`config.mk`:
```
export PLATFORM = ihp-sg13g2
export DESIGN_NAME = isp_ccm_cfg_loader
export DESIGN_NICKNAME = d
export VERILOG_FILES = /design/src/rtl/isp_ccm_cfg_loader.sv
export SDC_FILE = /design/constraint.sdc
export NUM_CORES = 1
export LEC_CHECK = 0
export ABC_AREA = 0
export BUFFER_PORTS_ARGS = -buffer_cell sg13g2_buf_2
export CORE_ASPECT_RATIO = 2
export CORE_MARGIN = 20
export CORE_UTILIZATION = 56
export DETAILED_ROUTE_END_ITERATION = 8
export GPL_TIMING_DRIVEN = 0
export PLACE_DENSITY_LB_ADDON = 0.15
export SYNTH_ARGS = -nofsm -noshare
export SYNTH_HDL_FRONTEND = slang
export SYNTH_SLANG_ARGS = --single-unit
```
`constraint.sdc`:
```
create_clock -name clk_i -period 1.4 [get_ports clk_i]
set_input_delay 0.14 -clock clk_i [delete_from_list [all_inputs] [get_ports clk_i]]
set_output_delay 0.14 -clock clk_i [all_outputs]
set_load 0.05 [all_outputs]
```
`src/rtl/isp_ccm_cfg_loader.sv`:
```
// Double-buffered colour-correction matrix loader: host fills a shadow bank, commit arms it,
// next frame boundary copies it to the active bank. Optional readback: ISP_CCM_CFG_READBACK_EN.
module isp_ccm_cfg_loader #(
  parameter int unsigned COEF_WIDTH = 12,
  parameter int unsigned NUM_COEF   = 9
) (
  input  logic                           clk_i,
  input  logic                           rst_i,
  input  logic                           wr_valid_i,
  output logic                           wr_ready_o,
  input  logic [3:0]                     wr_addr_i,
  input  logic [COEF_WIDTH-1:0]          wr_data_i,
  input  logic                           enable_req_i,
  input  logic                           commit_i,
  input  logic                           frame_start_i,
  input  logic                           err_clr_i,
`ifdef ISP_CCM_CFG_READBACK_EN
  input  logic                           rd_sel_i,
  input  logic [3:0]                     rd_addr_i,
  output logic [COEF_WIDTH-1:0]          rd_data_o,
`endif
  output logic [NUM_COEF*COEF_WIDTH-1:0] cfg_matrix_o,
  output logic                           cfg_enable_o,
  output logic                           busy_o,
  output logic                           update_o,
  output logic                           err_addr_o,
  output logic                           err_seq_o
);

  typedef enum logic [1:0] {StIdle, StArmed, StUpdate} state_e;

  localparam logic [4:0] NumCoefW = 5'(NUM_COEF);

  state_e                state_q, state_d;
  logic [COEF_WIDTH-1:0] shadow_q [NUM_COEF];
  logic [COEF_WIDTH-1:0] active_q [NUM_COEF];
  logic                  sh_en_q, act_en_q;
  logic                  err_addr_q, err_seq_q;

  logic wr_fire, addr_ok, commit_idle, commit_busy, apply;

  assign wr_fire     = wr_valid_i && (state_q == StIdle);
  assign addr_ok     = {1'b0, wr_addr_i} < NumCoefW;
  assign commit_idle = commit_i && (state_q == StIdle);
  assign commit_busy = commit_i && (state_q != StIdle);
  assign apply       = frame_start_i && (state_q == StArmed);

  always_comb begin
    state_d = state_q;
    unique case (state_q)
      StIdle:   if (commit_i) state_d = StArmed;
      StArmed:  if (frame_start_i) state_d = StUpdate;
      StUpdate: state_d = StIdle;
      default:  state_d = StIdle;
    endcase
  end

  always_ff @(posedge clk_i) begin
    if (rst_i) begin
      state_q    <= StIdle;
      sh_en_q    <= 1'b0;
      act_en_q   <= 1'b0;
      err_addr_q <= 1'b0;
      err_seq_q  <= 1'b0;
      for (int unsigned k = 0; k < NUM_COEF; k++) begin
        shadow_q[k] <= '0;
        active_q[k] <= '0;
      end
    end else begin
      state_q <= state_d;
      if (commit_idle) sh_en_q <= enable_req_i;
      if (apply) act_en_q <= sh_en_q;
      for (int unsigned k = 0; k < NUM_COEF; k++) begin
        if (wr_fire && addr_ok && (wr_addr_i == 4'(k))) shadow_q[k] <= wr_data_i;
        if (apply) active_q[k] <= shadow_q[k];
      end
      // A coincident set event takes priority over the clear.
      if (wr_fire && !addr_ok) err_addr_q <= 1'b1;
      else if (err_clr_i)      err_addr_q <= 1'b0;
      if (commit_busy)         err_seq_q  <= 1'b1;
      else if (err_clr_i)      err_seq_q  <= 1'b0;
    end
  end

  for (genvar g = 0; g < NUM_COEF; g++) begin : g_pack
    assign cfg_matrix_o[g*COEF_WIDTH +: COEF_WIDTH] = active_q[g];
  end

  assign cfg_enable_o = act_en_q;
  assign wr_ready_o   = (state_q == StIdle);
  assign busy_o       = (state_q != StIdle);
  assign update_o     = (state_q == StUpdate);
  assign err_addr_o   = err_addr_q;
  assign err_seq_o    = err_seq_q;

`ifdef ISP_CCM_CFG_READBACK_EN
  logic [COEF_WIDTH-1:0] rd_mux, rd_data_q;

  // Addresses past the last coefficient fall through to zero.
  always_comb begin
    rd_mux = '0;
    for (int unsigned k = 0; k < NUM_COEF; k++) begin
      if (rd_addr_i == 4'(k)) rd_mux = rd_sel_i ? active_q[k] : shadow_q[k];
    end
  end

  always_ff @(posedge clk_i) begin
    if (rst_i) rd_data_q <= '0;
    else       rd_data_q <= rd_mux;
  end

  assign rd_data_o = rd_data_q;
`endif

endmodule

```
[Word-level counts from Yosys, hierarchy flattened]
Memories as Yosys holds them, arrays and structs flattened.
Index checks and enable logic that the tools add are counted.
Widths: inputs -> output; s select.
Word-level totals
  flip-flop bits (word level): 6
  bits in writable memories: 216
  bits of input ports: 23
  output and inout port bits: 114
  word-level logic and storage cells: 116
  memories kept: 2
Cells by class
  order comparisons: 1
  eq/ne operators: 12
  muxes and demuxes: 56
  bitwise operators: 18
  reduce and logical (&&, ||, !) cells: 22
Memories
  active_q: depth 9, bits a word 12, rd ports 9, clocked after Yosys merged registers in 0, wr ports 9, RTL line 36  | logic [COEF_WIDTH-1:0] active_q [NUM_COEF];
  shadow_q: depth 9, bits a word 12, rd ports 9, clocked after Yosys merged registers in 0, wr ports 9, RTL line 35  | logic [COEF_WIDTH-1:0] shadow_q [NUM_COEF];
Operator list (count)
  $mux 12: 18
  $mux 1: 35
  $or 1x1->1: 18
  $eq 4x3->1 const B: 4
  $logic_and 1x1->1: 15
  $eq 4x2->1 const B: 2
  $reduce_bool 2->1: 3
  $eq 4x1->1 const B: 1
  $eq 4x4->1 const B: 1
  $logic_not 4->1: 1
  $lt 4x4->1 const B: 1
  $mux 2: 2
  $pmux 2 s2: 1
  $eq 2x1->1 const B: 1
  $eq 2x2->1 const B: 1
  $logic_not 2->1: 1
  $ne 2x1->1 const B: 1
  $ne 2x2->1 const B: 1
  $reduce_and 2->1: 1
  $logic_not 1->1: 1

[Longest topological paths before layout]
  word-level depth: 8
  depth in mapped cells: 9

[Worst setup path before layout]
No wires, ideal clock.
  path type: reg-to-reg
  start: reg state_q[1]
  end: mem shadow_q[2][9], in the netlist shadow_q[0][33]
  setup time: 122 ps
  arrival time: 1085 ps
  required time: 1278 ps
  path slack: 193 ps
  cell stages (with the launch flop): 9
  period minus slack after synthesis: 1207 ps
  cell sequence: dfrbpq_1 or2_1 buf_4 inv_8 and2_1 buf_8 a21oi_1 buf_2 mux2_1
RTL lines
  start, declared: RTL line 34  | state_e state_q, state_d;
  start signal, assigned: RTL line 60  | state_q <= StIdle;
  start signal, assigned: RTL line 70  | state_q <= state_d;
  end, declared: RTL line 35

==> flow_metrics.py <==
metrics = {
    "clock_tree": {
        "htreeDepth": 2,
        "insertion_delay_ns": 0.30,
        "clk_pin_slew_ns": 0.03,
        "cts-buffers-inserted": 33,
        "cts_root_buf": "buf_8",
        "cts_buffer_depth": 3,
        "cts_tree": "built",
        "clkSinkCount": 222,
    },
    "sta": {
        "slew_viol_final": 0,
        "fin_crit_ns": 1.343,
        "clock-skew-final_ns": 0.006565,
        "setup_viol": 0,
        "fin_setup_tns_ns": 0,
        "relSlewSlack_pct": 88.15,
        "period_share_pct": 95.91,
        "tightest_slew_ns": 0.2972,
        "fin_worst_hold_slack_ns": 0.03608,
        "hold_viol_final": 0,
        "drv_fanout": 0,
        "clock.fmax_mhz": 744.8,
    },
    "global_route": {
        "grt_max_degree": 9,
        "grt.total_usage_pct": 10.15,
        "grt_pass1_wl_um": 52410,
        "grt_pass1_vias": 7335,
        "grt_remaining_overflow": 0,
        "antenna_found_initial": 0,
    },
    "routing": {
        "drc": 0,
        "wl_metal3_um": 14460,
        "wl_metal2_um": 18520,
        "wl_per_cell_um": 26.30,
        "drtIter0Drc": 314,
        "metal4_length_um": 1839,
        "vias": 7013,
        "first_pass_iters": 4,
        "vias_per_cell": 5.297,
        "ant_nets": 0,
        "finalWirelength_um": 34820,
    },
    "hold_path": {
        "hold_path_class": "input pin to register",
    },
    "layout": {
        "nFillCells": 1255,
        "n_antenna_cell": 0,
        "register_area_mm2": 0.01088,
        "instances_no_fill": 1324,
        "fin_area_mm2": 0.02185,
        "multiInputGateArea_mm2": 0.004621,
        "layout-drive-gt1-share_pct": 17.75,
        "synthToLayoutAreaGrowth_pct": 30.65,
        "num-nets-final": 1348,
    },
    "power": {
        "p_total_mw": 14.11,
        "power_per_cell_area_mw_per_mm2": 645.7,
        "p_leak_nw": 589.1,
        "ir_drop_mv": 20.83,
    },
    "die": {
        "core_area_mm2": 0.02903,
        "fp.dieArea_mm2": 0.04613,
        "die_w_um": 162.2,
        "die_h_um": 284.4,
        "io_pins": 137,
        "rows": 63,
        "initial_core_util_pct": 57.61,
        "tapCellCount": 0,
    },
    "synth": {
        "synth_area_per_cell_um2": 19.32,
        "synth_top_cell_by_area": "dfrbpq_1",
        "syn_inst": 866,
        "ys_types": 23,
        "synth_top_area_share_pct": 65.02,
        "seq_area_frac_synth_pct": 65.02,
        "synth-seq-cells": 222,
        "synthTopCellsByArea": "dfrbpq_1 65%, o21ai_1 8.5%, mux2_1 6.9%",
        "synth_warnings": 1,
        "yosysMostFrequentCell": "dfrbpq_1",
        "syn-cell-area_mm2": 0.01673,
        "synthTopCellsByCount": "222 x dfrbpq_1, 156 x o21ai_1, 113 x nand2_1, 112 x inv_1, 64 x mux2_1",
        "ys.flop_type": "dfrbpq_1",
    },
    "setup_path": {
        "cp-end-kind": "register",
        "cp_max_fo": 8,
        "arrival_ns": 1.52,
        "worstPathRequired_ns": 1.58,
        "critPathKind": "register to register",
        "worst_setup_path_start_kind": "register",
    },
    "placed_design": {
        "place_inst": 1272,
        "dp_hpwl_um": 27050,
        "dpl_cell_area_mm2": 0.01992,
        "port_buffers": 135,
        "gp_congestion": 0.5275,
    },
    "run_status": {
        "status": "complete, no violations",
    },
    "flow_run": {
        "drv_cap": 0,
    },
}
[critical path: stages (launching register included)]
cell and delay [ns]:
dfrbpq_2 0.19, or2_1 0.13, buf_8 0.09, inv_8 0.02, buf_8 0.07, and2_2 0.11
buf_8 0.09, nand3_1 0.13, buf_4 0.12, buf_1 0.11, mux2_1 0.15
[what timing repair did]
item / in CTS / in global routing
resized for setup: 48 / 18
endpoints found under the setup margin: 189 / 162
pin swaps: 18 / 3
hold buffers: 0 / 0
setup buffers: 17 / 7
[metrics by stage]
stage | setup WS (ns) | utilization (%)
2_1_floorplan | 0.1930 | -
3_3_place_gp | -0.06234 | 67.35
3_5_place_dp | -0.6142 | 68.60
4_1_cts | 0.0001403 | 74.88
5_1_grt | -0.01096 | 75.27
6_report | 0.05730 | 75.27
[logic make-up (layout without fill, tap and decap cells)]
kind of cell    count (synthesis)  count (layout)  share of synthesized area (%)
simple gates                  236             236                          11.88
flops                         222             222                          65.02
buf+inv                       183             420                          7.430
compound gates                160             160                          8.688
mux                            64              64                          6.942
other cells                     1             222                        0.04339
[layout make-up]
| cell class | instances | area share [%] |
|---|---|---|
| Tie cell | 222 | 7.372 |
| Inverter | 113 | 2.873 |
| Clock inverter | 1 | 0.03321 |
| Multi-Input combinational cell | 460 | 21.15 |
| Buffer | 65 | 3.238 |
| Sequential cell | 222 | 49.78 |
| Clock buffer | 33 | 6.351 |
| Timing Repair Buffer | 208 | 9.207 |
[metal layers]
layer / vias to the layer above / part of all wire [%] / track usage (%)
Metal5: - / 0.023 / 0
Metal4: 4 / 5.3 / 1.313
Metal3: 173 / 42 / 14.67
Metal2: 3136 / 53 / 26.05
Metal1: 3700 / - / -
[power by group]
part | internal [mW] | switching (mW)
Clock | 3.15 | 1.71
Sequential | 8.67 | 0.0219
Combinational | 0.199 | 0.353
[registers in the layout, indices dropped and copies added, names as in the netlist]
signal / count
sh_en_q: 1
cfg_enable_o: 1
state_q: 2
err_seq_o: 1
shadow_q: 108
err_addr_o: 1
active_q: 108
[layout by cell type, fill, tap and decap left out]
cell type	netlist	layout
tiehi	1	222
dfrbpq_1	222	220
o21ai_1	156	156
buf_2	14	155
inv_1	112	112
nand2_1	113	112
buf_1	46	81
mux2_1	64	64
nand3_1	59	59
buf_16	0	30
nor2b_1	29	29
buf_4	9	21
buf_8	1	19
and3_1	12	12
nand4_1	6	6
nor2_1	4	4
and2_1	6	4
nor3_1	4	3
and2_2	0	2
a21oi_1	3	2
dfrbpq_2	0	2
or2_1	1	1
inv_8	1	1
nand2_2	0	1
nor3_2	0	1
nand2b_1	1	1
nor2b_2	1	1
a21oi_2	0	1
a22oi_1	1	1
inv_2	0	1
[path summary, 6_finish.rpt]
| kind | slack (ns) | depth (start not counted) | to | from |
|---|---|---|---|---|
| hold / removal | 0.04 | 3 | sh_en_q | enable_req_i |
| setup / recovery | 0.06 | 10 | shadow_q[0][73] | state_q[1] |
| setup reg to reg | 0.06 | 10 | shadow_q[0][73] | state_q[1] |
| hold reg to reg | 0.28 | 2 | active_q[6][8] | shadow_q[0][80] |
Note: power is estimated with default switching activity, not from simulation.
